==> src/rtl/stump_mem_pkg.sv <==
// Shared types and defaults for the Stump memory-port arbiter.
package stump_mem_pkg;

   localparam int ADDR_W_DEF = 16;
   localparam int DATA_W_DEF = 16;
   localparam int CNT_W      = 3;

   typedef enum logic [1:0] {
      IDLE   = 2'd0,
      ACCESS = 2'd1,
      RESP   = 2'd2
   } state_e;

   typedef enum logic {
      CPU = 1'b0,
      DBG = 1'b1
   } owner_e;

endpackage

==> src/rtl/stump_mem_arbiter_if.sv <==
// One requester port of the arbiter: level request held until a one-cycle ack.
interface stump_mem_arbiter_if #(
   parameter int ADDR_W = stump_mem_pkg::ADDR_W_DEF,
   parameter int DATA_W = stump_mem_pkg::DATA_W_DEF
) ();

   logic              req;
   logic              wen;
   logic [ADDR_W-1:0] addr;
   logic [DATA_W-1:0] wdata;
   logic [DATA_W-1:0] rdata;
   logic              ack;

   modport master (output req, output wen, output addr, output wdata,
                   input rdata, input ack);

   modport slave  (input req, input wen, input addr, input wdata,
                   output rdata, output ack);

endinterface

==> src/rtl/stump_rr_pick.sv <==
// Two-way round-robin picker; halt masks the processor request.
module stump_rr_pick
   import stump_mem_pkg::*;
(
   input  logic   cpu_req,
   input  logic   dbg_req,
   input  logic   dbg_halt,
   input  owner_e last_grant,
   output logic   grant_valid,
   output owner_e grant_owner
);

   logic cpu_ok;

   assign cpu_ok = cpu_req & ~dbg_halt;

   always_comb begin
      // NOTE: every output gets a default first so no latch is inferred.
      grant_valid = cpu_ok | dbg_req;
      grant_owner = DBG;
      if (cpu_ok && dbg_req) begin
         grant_owner = (last_grant == CPU) ? DBG : CPU;
      end else if (cpu_ok) begin
         grant_owner = CPU;
      end
   end

endmodule

==> src/rtl/stump_mem_arbiter.sv <==
// Shares the single Stump memory port between the processor and the host port,
// sequencing each access as strobe, wait states, capture and a one-cycle ack.
module stump_mem_arbiter
   import stump_mem_pkg::*;
#(
   parameter int ADDR_W      = ADDR_W_DEF,
   parameter int DATA_W      = DATA_W_DEF,
   parameter int WAIT_STATES = 1
) (
   input  logic              clk,
   input  logic              rst,
   stump_mem_arbiter_if.slave cpu,
   stump_mem_arbiter_if.slave dbg,
   output logic              cpu_stall,
   input  logic              dbg_halt,
   output logic              halted,
   output logic [ADDR_W-1:0] mem_addr,
   output logic [DATA_W-1:0] mem_wdata,
   output logic              mem_ren,
   output logic              mem_wen,
   input  logic [DATA_W-1:0] mem_rdata
);

   state_e             state_q, state_d;
   owner_e             owner_q, last_grant_q;
   logic               wen_q;
   logic [ADDR_W-1:0]  addr_q;
   logic [DATA_W-1:0]  wdata_q;
   logic [CNT_W-1:0]   cnt_q;
   logic               grant_valid;
   owner_e             grant_owner;

   stump_rr_pick u_pick (
      .cpu_req     (cpu.req),
      .dbg_req     (dbg.req),
      .dbg_halt    (dbg_halt),
      .last_grant  (last_grant_q),
      .grant_valid (grant_valid),
      .grant_owner (grant_owner)
   );

   // NOTE: all sequential state uses non-blocking assignments.
   always_ff @(posedge clk or negedge rst) begin
      if (!rst) state_q <= IDLE;
      else      state_q <= state_d;
   end

   always_comb begin
      state_d = state_q;
      case (state_q)
         IDLE:    if (grant_valid) state_d = ACCESS;
         ACCESS:  if (cnt_q == '0) state_d = RESP;
         RESP:    state_d = IDLE;
         default: state_d = IDLE;
      endcase
   end

   // Request latches, wait counter, capture registers and fairness memory.
   always_ff @(posedge clk or negedge rst) begin
      if (!rst) begin
         owner_q      <= CPU;
         last_grant_q <= DBG;
         wen_q        <= 1'b0;
         addr_q       <= '0;
         wdata_q      <= '0;
         cnt_q        <= '0;
         cpu.rdata    <= '0;
         dbg.rdata    <= '0;
      end else begin
         case (state_q)
            IDLE: if (grant_valid) begin
               owner_q <= grant_owner;
               wen_q   <= (grant_owner == CPU) ? cpu.wen   : dbg.wen;
               addr_q  <= (grant_owner == CPU) ? cpu.addr  : dbg.addr;
               wdata_q <= (grant_owner == CPU) ? cpu.wdata : dbg.wdata;
               cnt_q   <= CNT_W'(WAIT_STATES);
            end
            ACCESS: begin
               if (cnt_q != '0) begin
                  cnt_q <= cnt_q - 3'd1;
               end else if (owner_q == CPU) begin
                  cpu.rdata <= wen_q ? '0 : mem_rdata;
               end else begin
                  dbg.rdata <= wen_q ? '0 : mem_rdata;
               end
            end
            RESP:    last_grant_q <= owner_q;
            default: ;
         endcase
      end
   end

   always_comb begin
      mem_addr  = addr_q;
      mem_wdata = wdata_q;
      mem_ren   = (state_q == ACCESS) && !wen_q;
      mem_wen   = (state_q == ACCESS) && wen_q;
      cpu.ack   = (state_q == RESP) && (owner_q == CPU);
      dbg.ack   = (state_q == RESP) && (owner_q == DBG);
      cpu_stall = cpu.req && !cpu.ack;
      halted    = dbg_halt && !((state_q != IDLE) && (owner_q == CPU));
   end

endmodule

==> src/flat_wrapper.sv <==
// flat-port wrapper written by rule: the top's interface ports become plain ports
module stump_mem_arbiter_flat import stump_mem_pkg::*;
#(
   parameter int ADDR_W      = ADDR_W_DEF,
   parameter int DATA_W      = DATA_W_DEF,
   parameter int WAIT_STATES = 1
)
  (clk, rst, cpu_stall, dbg_halt, halted, mem_addr, mem_wdata, mem_ren, mem_wen, mem_rdata, cpu_req, cpu_wen, cpu_addr, cpu_wdata, cpu_rdata, cpu_ack, dbg_req, dbg_wen, dbg_addr, dbg_wdata, dbg_rdata, dbg_ack);
  stump_mem_arbiter_if #(.ADDR_W(ADDR_W), .DATA_W(DATA_W)) cpu_i ();
  stump_mem_arbiter_if #(.ADDR_W(ADDR_W), .DATA_W(DATA_W)) dbg_i ();
  input  logic clk;
  input  logic rst;
  output logic cpu_stall;
  input  logic dbg_halt;
  output logic halted;
  output logic [ADDR_W-1:0] mem_addr;
  output logic [DATA_W-1:0] mem_wdata;
  output logic mem_ren;
  output logic mem_wen;
  input  logic [DATA_W-1:0] mem_rdata;
  input wire logic [$bits(cpu_i.req)-1:0] cpu_req;
  input wire logic [$bits(cpu_i.wen)-1:0] cpu_wen;
  input wire logic [$bits(cpu_i.addr)-1:0] cpu_addr;
  input wire logic [$bits(cpu_i.wdata)-1:0] cpu_wdata;
  output wire logic [$bits(cpu_i.rdata)-1:0] cpu_rdata;
  output wire logic [$bits(cpu_i.ack)-1:0] cpu_ack;
  input wire logic [$bits(dbg_i.req)-1:0] dbg_req;
  input wire logic [$bits(dbg_i.wen)-1:0] dbg_wen;
  input wire logic [$bits(dbg_i.addr)-1:0] dbg_addr;
  input wire logic [$bits(dbg_i.wdata)-1:0] dbg_wdata;
  output wire logic [$bits(dbg_i.rdata)-1:0] dbg_rdata;
  output wire logic [$bits(dbg_i.ack)-1:0] dbg_ack;
  assign cpu_i.req = cpu_req;
  assign cpu_i.wen = cpu_wen;
  assign cpu_i.addr = cpu_addr;
  assign cpu_i.wdata = cpu_wdata;
  assign cpu_rdata = cpu_i.rdata;
  assign cpu_ack = cpu_i.ack;
  assign dbg_i.req = dbg_req;
  assign dbg_i.wen = dbg_wen;
  assign dbg_i.addr = dbg_addr;
  assign dbg_i.wdata = dbg_wdata;
  assign dbg_rdata = dbg_i.rdata;
  assign dbg_ack = dbg_i.ack;
  stump_mem_arbiter #(.ADDR_W(ADDR_W), .DATA_W(DATA_W), .WAIT_STATES(WAIT_STATES)) u_core (.clk(clk), .rst(rst), .cpu(cpu_i), .dbg(dbg_i), .cpu_stall(cpu_stall), .dbg_halt(dbg_halt), .halted(halted), .mem_addr(mem_addr), .mem_wdata(mem_wdata), .mem_ren(mem_ren), .mem_wen(mem_wen), .mem_rdata(mem_rdata));
endmodule
==> config.mk <==
export PLATFORM = ihp-sg13g2
export DESIGN_NAME = stump_mem_arbiter_flat
export DESIGN_NICKNAME = d
export VERILOG_FILES = /design/src/rtl/stump_mem_pkg.sv /design/src/rtl/stump_mem_arbiter_if.sv /design/src/rtl/stump_rr_pick.sv /design/src/rtl/stump_mem_arbiter.sv /design/src/flat_wrapper.sv
export SDC_FILE = /design/constraint.sdc
export NUM_CORES = 1
export LEC_CHECK = 0
export BUFFER_PORTS_ARGS = -buffer_cell sg13g2_buf_2
export CAP_MARGIN = 20
export CORE_ASPECT_RATIO = 1.4
export CORE_UTILIZATION = 52
export DETAILED_ROUTE_END_ITERATION = 8
export PLACE_DENSITY = 0.94
export SLEW_MARGIN = 0
export SYNTH_ARGS = -nofsm -noshare
export SYNTH_HDL_FRONTEND = slang
export SYNTH_SLANG_ARGS = --single-unit
==> constraint.sdc <==
create_clock -name clk -period 2.1 [get_ports clk]
set_input_delay 0.21 -clock clk [delete_from_list [all_inputs] [get_ports clk]]
set_output_delay 0.21 -clock clk [all_outputs]
set_load 0.02 [all_outputs]
* After elaboration in Yosys (flattened, before gate mapping)
Cells that the tools add are included.
** Word-level totals
- Register bits after elaboration :: 72
- Bits of input ports :: 87
- Output and inout port bits :: 70
- Logic and storage cells :: 54
** Operators by class
- Add/sub/neg operators :: 1
- Equal/unequal tests :: 5
- Multiplexer cells :: 13
- Bitwise operators :: 5
- Reductions and logical operators :: 21
** Operators by type and width (count)
- 16-bit 2-to-1 mux :: 3
- 3-bit AND reduction :: 3
- 1-bit logical AND :: 8
- 3-bit 2-to-1 mux :: 2
- 2-bit by 1-bit inequality test with 1-bit output, second input constant :: 3
- 3-bit one-hot mux with 2 select lines :: 1
- 1-bit 2-to-1 mux :: 4
- 2-bit 2-to-1 mux :: 2
- 2-bit one-hot mux with 2 select lines :: 1
- 2-bit AND reduction :: 2
- 2-bit nonzero test :: 2
- 1-bit zero test :: 3
- 3-bit zero test :: 1
- 1-bit NOT :: 3
- 3-bit nonzero test :: 1
- 3-bit by 1-bit subtractor with 3-bit output, second input constant :: 1
- 2-bit by 1-bit == test with 1-bit output, second input constant :: 1
- 2-bit == test, second input constant :: 1
- 2-bit zero test :: 1
- 1-bit AND :: 1
- 1-bit bitwise OR :: 1

* Longest topological paths before layout
Gate-level depths: netlist of the first run.
- Depth in word-level cells :: 5
- Depth in mapped cells :: 6
- Gate-level depth less buffers :: 4

* Hierarchy
Synthesis of the first run repeated with hierarchy kept, for this count alone.
** Second synthesis, totals
- Cell total of the unflattened synthesis :: 241
- Area total of the unflattened synthesis :: 5976.6 µm²
** By module, submodules not included
- stump_mem_arbiter :: times used 1, cells each 237, area an instance 5940.3 µm², sequential area each 3527.2 µm²
- stump_rr_pick :: times used 1, cells each 4, area an instance 36.3 µm², sequential area each 0.0 µm²

* Worst setup path after synthesis of the first run
OpenSTA, ideal clock, no wires.
- Path type :: in2reg
- Start point :: input port cpu_req
- End point :: register u_core.wdata_q[0] (netlist: u_core.mem_wdata[0])
- Library setup time :: 122 ps
- Data arrival time :: 793 ps
- Required time :: 1978 ps
- Slack :: 1185 ps
- Stages :: 5
- Path buffers :: 2
- Cells stage by stage :: nor2b_2 o21ai_1 buf_4 buf_8 mux2_1
** Between the ends
- Word-level cells in the longest chain between the ends :: 4
- Elaborated cells between the ends (all ways) :: 7
- Those cells by class :: 3 x mux; 2 x bitwise; 2 x reduce/logical
** RTL lines
- start, declared :: line flat_wrapper.sv:21 : input wire logic [$bits(cpu_i.req)-1:0] cpu_req;
- 1-bit AND * :: line stump_rr_pick.sv:15 : assign cpu_ok = cpu_req & ~dbg_halt;
- 1-bit 2-to-1 mux / 1-bit logical AND (equally long branches) :: line stump_rr_pick.sv:23, stump_rr_pick.sv:21
- 1-bit 2-to-1 mux :: line stump_rr_pick.sv:21 : if (cpu_ok && dbg_req) begin
- 16-bit 2-to-1 mux :: line stump_mem_arbiter.sv:75 : wdata_q <= (grant_owner == CPU) ? cpu.wdata : dbg.wdata;
- end signal, assigned :: line stump_mem_arbiter.sv:75
- end, declared :: line stump_mem_arbiter.sv:28 : logic [DATA_W-1:0] wdata_q;
Every way passes the cells marked *; elsewhere a longest branch is shown, timed or not.
A chain may end at the register's enable or synchronous reset.

* Final worst setup path of the first run
- Start point :: register u_core.last_grant_q
- End point :: register u_core.wdata_q[10] (netlist: u_core.mem_wdata[10])
** Between the ends
- Word-level cells in the longest chain between the ends :: 3
** RTL lines
- start, declared :: line stump_mem_arbiter.sv:25 : owner_e owner_q, last_grant_q;
- start signal, assigned :: line stump_mem_arbiter.sv:87 : RESP: last_grant_q <= owner_q;
- 1-bit 2-to-1 mux :: line stump_rr_pick.sv:22 : grant_owner = (last_grant == CPU) ? DBG : CPU;
- 1-bit 2-to-1 mux :: line stump_rr_pick.sv:21
- 16-bit 2-to-1 mux :: line stump_mem_arbiter.sv:75
No other way between the ends.

==> results.toml, run 1 <==
[place]
place_congestion = 0.5729
port_buffers = 156
hpwlAfterDp_mm = 11.09

[sta]
worst_pin_slew_ns = 0.3307
layout_min_cycle_time_ns = 1.299
holdWs_ns = 0.07169
drv_fanout = 1
slew_headroom = 0.8681
rsz0062_at_grt = "false"
setup_viol = 0
min_period_over_period = 0.6185
max_freq_mhz = 769.9
finalMaxSlewViolations = 0
finalClockSkew_ns = 0.003266
timing_hold_violations_final = 0
setup_tns_ns = 0

[logic_synthesis]
synthTopCellsByArea = "dfrbpq_1 (59%), mux2_1 (20%), o21ai_1 (5.6%), nand2_1 (4.1%), nand2b_1 (2.7%)"
synth.cell_area_um2 = 5957
synth_cells = 267
syn_avg_cell_area_um2 = 22.31
ys.warnings.count = 1
synth.top_cell.area_share = 0.5921
syn-num-nets = 354
ys.flop_type = "dfrbpq_1"
synth_top_area_cell = "dfrbpq_1"
synth_seq_area_share = 0.5921
synth_cell_types = 22
synth-seq-cells = 72

[global_route]
antenna_found_initial = 0
grt_usage = 0.09118
grt_pass1_wl_mm = 19.66
grt_pass1_vias = 2746
grt_overflow_total = 0
grt_max_degree = 17

[cells_and_area]
fin_util = 0.6973
nets = 548
antenna_cells = 0
drive_gt1_frac = 0.3812
syn2layout_area_growth_pct = 31.07
final_cell_mix = "buf_2 (160), dfrbpq_1 (72), mux2_1 (67), o21ai_1 (37), nand2_1 (34)"
mostFrequentLayoutCell = "buf_2"

[clocking]
clk_pin_slew_ns = 0.03
hold_buffers = 0
h-tree-depth = 4
clock_sinks = 72
numCtsBuffers = 17
cts_resized = 0
cts_tree = "built"
root_buffer = "buf_4"
clk_latency_ns = 0.33
postCtsSetupBuffers = 0
cts_max_path_buffers = 2

[routing]
first_pass_iters = 4
ant_nets = 0
num_vias = 2597
drc_errors = 0
drtIter0Drc = 114
post_drt_wl_per_cell_um = 28.72
avgViaCountPerCell = 5.561
finalWirelength_mm = 13.41

[status]
status = "complete, but fails checks"
failed_checks = "max-fanout violations"

[floorplan]
n_tap_cell = 0
die_w_um = 125.5
rows = 33
initial_core_util = 0.5320
dieHeight_um = 161.6
ioPinCount = 157
fp.dieArea_um2 = 20280
core_um2 = 11200

[critical_path]
crit_path_top_delay_cell = "buf_1"
required_ns = 2.31
cp_cell_sequence = "nand2_1 -> nand2_1 -> buf_1 -> buf_1 -> mux2_1 -> mux2_1"
path_buf_inv = 2
critPathTopFamily = "buffers and inverters"
cp_slowest_stage_delay_ns = 0.26
critPathCaptureType = "flip-flop"
critPathKind = "flip-flop to flip-flop"
crit_arrival_ns = 1.51
worstPathMaxFanout = 8
cp-start-kind = "flip-flop"

[power_and_ir_drop]
p_total_mw = 5.663
power_density_nw_per_um2 = 725.4
irDropWorstVdd_mv = 4.738
power_leakage_nw = 281.5

[run]
drv_cap = 0

[worst_hold_path]
min_path_type = "input pin to flip-flop"
## worst reg2reg max path: cells and delay by family (launching register included)
family	cells	stage delay, ns
multiplexers	2	0.34
AND/OR/NAND/NOR	2	0.17
buffers and inverters	2	0.47
flip-flops	1	0.20
## sequential cells by signal, indices dropped and copies added (netlist names)
signal               count
u_core.cpu.rdata        16
u_core.dbg.rdata        16
u_core.mem_addr         16
u_core.mem_wdata        16
u_core.cnt_q             3
u_core.state_q           2
u_core.last_grant_q      1
u_core.owner_q           1
u_core.wen_q             1
## cell families (layout without fill, tap and decap cells)
logic type	Yosys count	after routing	synth area share
AO/OA/AOI/OAI	39	39	0.05970
multiplexers	67	67	0.2041
AND/OR/NAND/NOR	70	70	0.09717
buffers and inverters	19	219	0.04691
flip-flops	72	72	0.5921
## area by class of cell
cell class                      instances  area [µm²]
Clock inverter                          8       43.55
Inverter                                2       10.89
Clock buffer                           17       391.9
Multi-Input combinational cell        176        2150
Sequential cell                        72        3527
Timing Repair Buffer                  192        1684
Fill cell                             480        3389
## where the power goes
part           internal [mW]  switching, mW
clock                  0.585          0.362
combinational          0.832          0.947
sequential              2.71          0.231
## synthesized netlist by cell type, types with 2 or more instances
cell	count
mux2_1	67
and2_1	2
nor2b_1	4
nor2_1	5
nand2_1	34
o21ai_1	37
dfrbpq_1	72
nand2b_1	18
buf_4	8
buf_8	5
inv_1	2
buf_2	3
## metrics by stage
step,setup slack (ns),instances,area [µm²]
after detailed placement,0.7147,442,7372
after global routing,0.7173,467,7807
final,0.8011,467,7807
after global placement,0.7846,442,7372
after CTS,0.8052,467,7807
after floorplan,1.185,267,5957
## per-layer routing
metal / global-route usage / share of wire / wire, µm
Metal3: 0.1317 / 0.42 / 5626
Metal4: 0.002576 / 0.025 / 334
Metal5: 0 / 0 / 0
Metal2: 0.2449 / 0.56 / 7452
## final timing paths
kind	from	end	slack, ns	cells after the start
setup / recovery	u_core.last_grant_q	u_core.mem_wdata[10]	0.80	6
hold / removal	mem_rdata[10]	u_core.dbg.rdata[10]	0.07	3
setup reg to reg	u_core.last_grant_q	u_core.mem_wdata[10]	0.80	6
hold reg to reg	u_core.cpu.rdata[8]	u_core.cpu.rdata[8]	0.28	2
max in group asynchronous	rst	u_core.mem_wdata[14]	1.34	4
min in group asynchronous	rst	u_core.cpu.rdata[4]	0.13	1
(Power assumes the default switching activity.)
==> run 2: changes to the inputs <==
--- a/config.mk
+++ b/config.mk
@@ -5,12 +5,13 @@
 export SDC_FILE = /design/constraint.sdc
 export NUM_CORES = 1
 export LEC_CHECK = 0
+export ABC_AREA = 1
 export BUFFER_PORTS_ARGS = -buffer_cell sg13g2_buf_2
 export CAP_MARGIN = 20
 export CORE_ASPECT_RATIO = 1.4
-export CORE_UTILIZATION = 52
+export CORE_UTILIZATION = 50
 export DETAILED_ROUTE_END_ITERATION = 8
-export PLACE_DENSITY = 0.94
+export PLACE_DENSITY = 0.89
 export SLEW_MARGIN = 0
 export SYNTH_ARGS = -nofsm -noshare
 export SYNTH_HDL_FRONTEND = slang
==> constraint.sdc (replaced) <==
create_clock -name clk -period 1.25 [get_ports clk]
set_input_delay 0.125 -clock clk [delete_from_list [all_inputs] [get_ports clk]]
set_output_delay 0.125 -clock clk [all_outputs]
set_load 0.02 [all_outputs]
==> run 2 against run 1 <==
Against the previous run:
- the flow still finishes with violations (max-fanout violations)
- global-route usage grew 0.68 points
- sequential share of layout area shrank 4.5 points
- critical path type is now flip-flop to output port
- final cell count grew 44%
- setup slack lost 0.71 ns
- cell area grew 11%
- critical path depth shrank 3
- flip-flop and latch count is the same
- via count grew 38%
- first-iteration DRC count grew 100%
- register-to-register slack lost 0.66 ns
- utilization shrank 1.4 points
==> results.toml, run 2 <==
[status]
status = "complete, but fails checks"
failed_checks = "max-fanout violations"

[global_route]
antenna_found_initial = 0
grt_pass1_wl_mm = 24.34
grt_max_degree = 17
grt_overflow_total = 0
grt_usage = 0.09802
grt_pass1_vias = 3658

[clocking]
root_buffer = "buf_4"
h-tree-depth = 4
cts_tree = "built"
clock_sinks = 72
clk_pin_slew_ns = 0.03
numCtsBuffers = 17
cts_max_path_buffers = 2
clk_latency_ns = 0.33

[critical_path]
crit_arrival_ns = 1.04
r2r-start = "u_core.cnt_q[0]"
required_ns = 1.12
r2r-end = "u_core.cpu.rdata[1]"
worstPathMaxFanout = 8
critPathCaptureType = "output port"
critPathKind = "flip-flop to output port"
rrSetupSlack_ns = 0.14
startpoint = "u_core.wen_q"
cp-start-kind = "flip-flop"
r2r_cells = 8

[power_and_ir_drop]
p_total_mw = 9.805
clkPwrFrac = 0.164
p_sw_mw = 3.017
comb_power_share = 0.334
irDropWorstVdd_mv = 22.33
sequentialPowerShare = 0.502
power_density_nw_per_um2 = 1131
intPower_mw = 6.787
power_leakage_nw = 307.8
swShare = 0.3077

[routing]
finalWirelength_mm = 15.74
first_pass_iters = 4
drc_errors = 0
drtIter0Drc = 230
post_drt_wl_per_cell_um = 23.46
avgViaCountPerCell = 5.334
ant_nets = 0
num_vias = 3579

[logic_synthesis]
synth_top_area_cell = "dfrbpq_1"
syn-num-nets = 545
synth.most_common_cell = "nand2_1"
synth.top_cell.area_share = 0.5390
ys.flop_type = "dfrbpq_1"
synth_seq_area_share = 0.5390
syn_avg_cell_area_um2 = 14.29
synth_cell_types = 17
synth.cell_area_um2 = 6545
synth-seq-cells = 72
ys.warnings.count = 1
synthTopCellsByArea = "dfrbpq_1 (54%), nand2_1 (27%), nand3_1 (9.3%), nor2b_1 (2.4%), buf_1 (1.7%)"
ys_top_cells_by_count = "nand2_1 (244), dfrbpq_1 (72), nand3_1 (67)"
synth_cells = 458

[place]
place_congestion = 0.5806
pre_cts_ws_ns = 0.1250
placed_area_um2 = 8216
hpwlAfterDp_mm = 12.91
port_buffers = 156

[floorplan]
dieHeight_um = 170.4
ioPinCount = 157
rows = 35
n_tap_cell = 0
core_um2 = 12700
initial_core_util = 0.5153
die_w_um = 131.7
fp.dieArea_um2 = 22440

[cells_and_area]
antenna_cells = 0
multi_input_area_um2 = 2718
mostFrequentLayoutCell = "nand2_1"
fill_cells = 642
ff_latch_area_um2 = 3527
nets = 752
final_area_um2 = 8673
drive_gt1_frac = 0.2921
final_cell_mix = "nand2_1 (244), buf_2 (165), dfrbpq_1 (72), nand3_1 (67), buf_1 (46)"
syn2layout_area_growth_pct = 32.52

[sta]
rsz0062_at_grt = "false"
finalClockSkew_ns = 0.005333
timing_hold_violations_final = 0
final.setup.worst_slack_ns = 0.08783
slew_headroom = 0.9179
drv_fanout = 1
worst_pin_slew_ns = 0.2060
setup_viol = 0
max_freq_mhz = 860.5
layout_min_cycle_time_ns = 1.162
min_period_over_period = 0.9297
setup_tns_ns = 0
finalMaxSlewViolations = 0

[run]
drv_cap = 0

[worst_hold_path]
min_from = "dbg_addr[10]"
hold_end = "u_core.mem_addr[10]"
min_path_type = "input pin to flip-flop"
hold_depth = 5
## run 2: changes by cell type after synthesis, sizes merged, moves of 2 or more
cell    change
nand2     +213
mux2       -67
nand3      +66
o21ai      -34
nand2b     -17
nor2b      +12
buf        +11
inv         +9
nor2        +3
a21oi       +2
and2        -2
## run 2: worst max-delay path by stage
stage                          endpoint  depth (start not counted)
global placement    u_core.mem_wdata[7]                          6
CTS                             mem_wen                          3
floorplan                     cpu_stall                          6
finish                          mem_wen                          3
global route        u_core.cpu.rdata[5]                          8
detailed placement  u_core.mem_wdata[1]                          6
## run 2: per-layer routing
metal	up-vias	GRT usage	routed length, µm
Metal2	1567	0.2653	8596
Metal1	1915	-	-
Metal3	97	0.1415	6520
Metal4	0	0.002342	625
Metal5	-	0	0
## run 2: what timing repair did
item                                    CTS  global route
hold buffers                              0             0
setup buffers                             0             2
endpoints found under the setup margin    0             5
resized for setup                         0             1
## run 2: stage by stage
step | instances | hold WS, ns | utilization
floorplan | 458 | 0.2220 | -
global placement | 644 | 0.2746 | 0.6469
detailed placement | 644 | 0.2728 | 0.6469
CTS | 669 | 0.02017 | 0.6811
global route | 671 | 0.02152 | 0.6829
finish | 671 | 0.03653 | 0.6829
## run 2: kinds of logic after synthesis
| family | count (synthesis) | synth area share |
|---|---|---|
| buffers and inverters | 39 | 0.04658 |
| AND/OR/NAND/NOR | 341 | 0.4053 |
| flip-flops | 72 | 0.5390 |
| AO/OA/AOI/OAI | 6 | 0.009149 |
## run 2: worst max-delay path, cell delays in order (launching register included)
cell and delay [ns]:
dfrbpq_1 0.27, buf_1 0.16, nor2b_1 0.15, buf_2 0.12
## run 2: layout make-up
type	instances	area share
clock buffers	17	0.04519
clock inverters	8	0.005021
inverters	11	0.007113
multi-input cells	347	0.3134
flip-flops and latches	72	0.4067
repair buffers	216	0.2226
## run 2: power by group through the flow
stage | Combinational (mW) | Clock [mW] | Sequential, mW
5_1_grt | 3.62 | 1.73 | 5.00
4_1_cts | 3.29 | 1.64 | 4.93
2_1_floorplan | 1.38 | 0 | 5.36
3_5_place_dp | 3.27 | 0 | 4.95
3_3_place_gp | 3.15 | 0 | 4.91
6_report | 3.28 | 1.60 | 4.92
==> run 3: changes to the inputs <==
--- a/config.mk
+++ b/config.mk
@@ -15,4 +15,5 @@
 export SLEW_MARGIN = 0
 export SYNTH_ARGS = -nofsm -noshare
 export SYNTH_HDL_FRONTEND = slang
+export SYNTH_HIERARCHICAL = 1
 export SYNTH_SLANG_ARGS = --single-unit
==> run 3 against run 2 <==
Against the previous run:
- the flow still finishes with violations (max-fanout violations)
- first-iteration DRC count is 28% lower
- critical path depth is 1 higher
- largest power group unchanged
- clock skew hardly changed
- cell area shrank 1.4%
- final cell count shrank 5.2%
- sequential power shrank 1%
- non-clock buffer count increased by 9
- global-route usage is essentially flat
- setup slack lost 0.041 ns
- hold slack lost 0.024 ns
- sequential share of layout area is 0.58 points higher
==> results.toml, run 3 <==
[status]
status = "complete, but fails checks"
failed_checks = "max-fanout violations"

[place]
pre_cts_ws_ns = 0.09840
port_buffers = 156
hpwlAfterDp_mm = 12.55
place_congestion = 0.5961

[logic_synthesis]
synth_compound_area_frac = 0.09963
synthMuxAreaShare = 0
syn_avg_cell_area_um2 = 15.25
synth.top_cell.area_share = 0.5534
synth_seq_area_share = 0.5534
syn-num-nets = 505
synth.cell_area_um2 = 6374
ys.warnings.count = 5
synth_cells = 418
synthXorXnorAreaFrac = 0
synth_top_area_cell = "dfrbpq_1"
synthTopCellsByArea = "dfrbpq_1 (55%), nand2_1 (9.3%), nor2_1 (6.1%), nand4_1 (5.6%), o21ai_1 (5.1%)"
synth_cell_types = 19
ys.flop_type = "dfrbpq_1"
synth_simple_gate_area_share = 0.2747
ys_top_cells_by_count = "nand2_1 (82), dfrbpq_1 (72), nor2_1 (54)"
synth.most_common_cell = "nand2_1"
synth-seq-cells = 72
synth_comb_area_leader = "simple AND/OR/NAND/NOR gates"

[clocking]
clk_latency_ns = 0.33
clock_sinks = 72
h-tree-depth = 4
root_buffer = "buf_4"
cts_max_path_buffers = 2
cts_tree = "built"
numCtsBuffers = 17
clk_pin_slew_ns = 0.03

[sta]
rsz0062_at_grt = "true"
layout_min_cycle_time_ns = 1.203
drv_fanout = 1
final.setup.worst_slack_ns = 0.04674
setup_viol = 0
finalMaxSlewViolations = 0
worst_pin_slew_ns = 0.2316
min_period_over_period = 0.9626
slew_headroom = 0.9076
max_freq_mhz = 831.1
timing_hold_violations_final = 0
finalClockSkew_ns = 0.005316

[run]
drv_cap = 0

[floorplan]
initial_core_util = 0.5218
ioPinCount = 157
dieHeight_um = 168.6
fp.dieArea_um2 = 21990
die_w_um = 130.4
rows = 34
core_um2 = 12210
n_tap_cell = 0

[routing]
route.metal4.wl_um = 429
drc_errors = 0
drtIter0Drc = 165
num_vias = 3598
finalWirelength_mm = 15.73
wl_metal3_mm = 7.217
wl_metal2_mm = 8.085
ant_nets = 0
first_pass_iters = 4
avgViaCountPerCell = 5.657
post_drt_wl_per_cell_um = 24.74

[power_and_ir_drop]
intPower_mw = 6.694
p_sw_mw = 3.084
power_leakage_nw = 293.9
power_density_nw_per_um2 = 1144
clkPwrFrac = 0.164
sequentialPowerShare = 0.496
swShare = 0.3154
comb_power_share = 0.340
irDropWorstVdd_mv = 17.64

[global_route]
grt_overflow_total = 0
grt_pass1_wl_mm = 24.09
antenna_found_initial = 0
grt_pass1_vias = 3665
grt_max_degree = 17
grt_usage = 0.09783

[cells_and_area]
final_cell_mix = "buf_2 (166), nand2_1 (82), dfrbpq_1 (72), nor2_1 (53), buf_1 (52)"
fin_util = 0.7001
antenna_cells = 0
mostFrequentLayoutCell = "buf_2"
syn2layout_area_growth_pct = 34.16
nets = 717
drive_gt1_frac = 0.3035

[critical_path]
required_ns = 1.12
worstPathMaxFanout = 8
critPathKind = "flip-flop to output port"
cpMostUsedCell = "buf_2"
crit_arrival_ns = 1.08
crit_path_top_delay_cell = "dfrbpq_1"
critPathCaptureType = "output port"
critPathTopFamily = "buffers and inverters"
cp_slowest_stage_delay_ns = 0.23
path_buf_inv = 3
cp-start-kind = "flip-flop"
cp_cell_sequence = "inv_2 -> buf_2 -> nor3_1 -> buf_2"

[worst_hold_path]
min_path_type = "input pin to flip-flop"
-- run 3: cell types whose count changed in the layout (fill, tap and decap cells not counted), sizes merged, moves of 21 or more --
cell / previous run / this run
inv: 19 / 40
nand2: 247 / 82
a21oi: 3 / 34
nand2b: 1 / 33
nand3: 67 / 6
nor2: 8 / 55
nand4: 0 / 33
o21ai: 3 / 36
-- run 3: per-stage QoR --
step	cell area, µm²	total power, mW	hold slack (ns)	instances	setup TNS [ns]
final	8551	9.779	0.01204	636	0
after global routing	8551	10.29	0.0001443	636	-0.1366
after CTS	8479	9.787	0.0006727	632	0
after detailed placement	8032	8.123	0.2793	606	0
after global placement	8032	7.952	0.2755	606	0
after floorplan	6374	6.706	0.2220	418	0
-- run 3: path summary, 6_finish.rpt --
kind                                      startpoint                    to  slack (ns)  cells past startpoint
worst max-delay path                  u_core/owner_q               dbg_ack        0.05                      4
worst min-delay path                    dbg_wdata[9]   u_core/mem_wdata[9]        0.01                      3
worst max register to register     u_core/state_q[0]   u_core/cpu.rdata[1]        0.10                      7
worst min register to register  u_core/dbg.rdata[10]  u_core/dbg.rdata[10]        0.29                      2
max in group asynchronous                        rst  u_core/cpu.rdata[10]        0.40                      4
min in group asynchronous                        rst   u_core/mem_wdata[5]        0.39                      2
-- run 3: final cells by class --
class	count	area [µm²]
clock inverter	8	43.55
timing repair buffer	225	2019
fill	555	3663
multi-input combinational	282	2390
clock buffer	17	391.9
sequential	72	3527
inverter	32	179.6
-- run 3: tightest hold or removal path, delay by kind of cell --
family	cells	cell delay [ns]
AO/OA/AOI/OAI	2	0.13
buffers and inverters	1	0.06
-- run 3: timing repair --
| item | in CTS | in global routing |
|---|---|---|
| endpoints found under the hold margin | 0 | 4 |
| hold buffers | 0 | 4 |
| setup buffers | 1 | 0 |
| setup endpoints to repair | 3 | 16 |
| gates resized for setup | 2 | 3 |
-- run 3: power by group through the flow --
stage | registers, mW | logic [mW] | clock network [mW]
after floorplan | 5.27 | 1.43 | 0
final | 4.85 | 3.33 | 1.61
after global placement | 4.83 | 3.12 | 0
after detailed placement | 4.86 | 3.27 | 0
after CTS | 4.84 | 3.31 | 1.63
after global routing | 4.92 | 3.64 | 1.73
-- run 3: logic make-up after synthesis --
kind of cell           Yosys count
flip-flops                      72
buffers and inverters           64
AND/OR/NAND/NOR                212
AO/OA/AOI/OAI                   70
-- run 3: routing by layer --
layer	vias to the layer above	GRT usage	share of wire
Metal1	1847	-	-
Metal3	98	0.1577	0.46
Metal5	-	0	0
Metal4	0	0.001074	0.027
Metal2	1653	0.2437	0.51
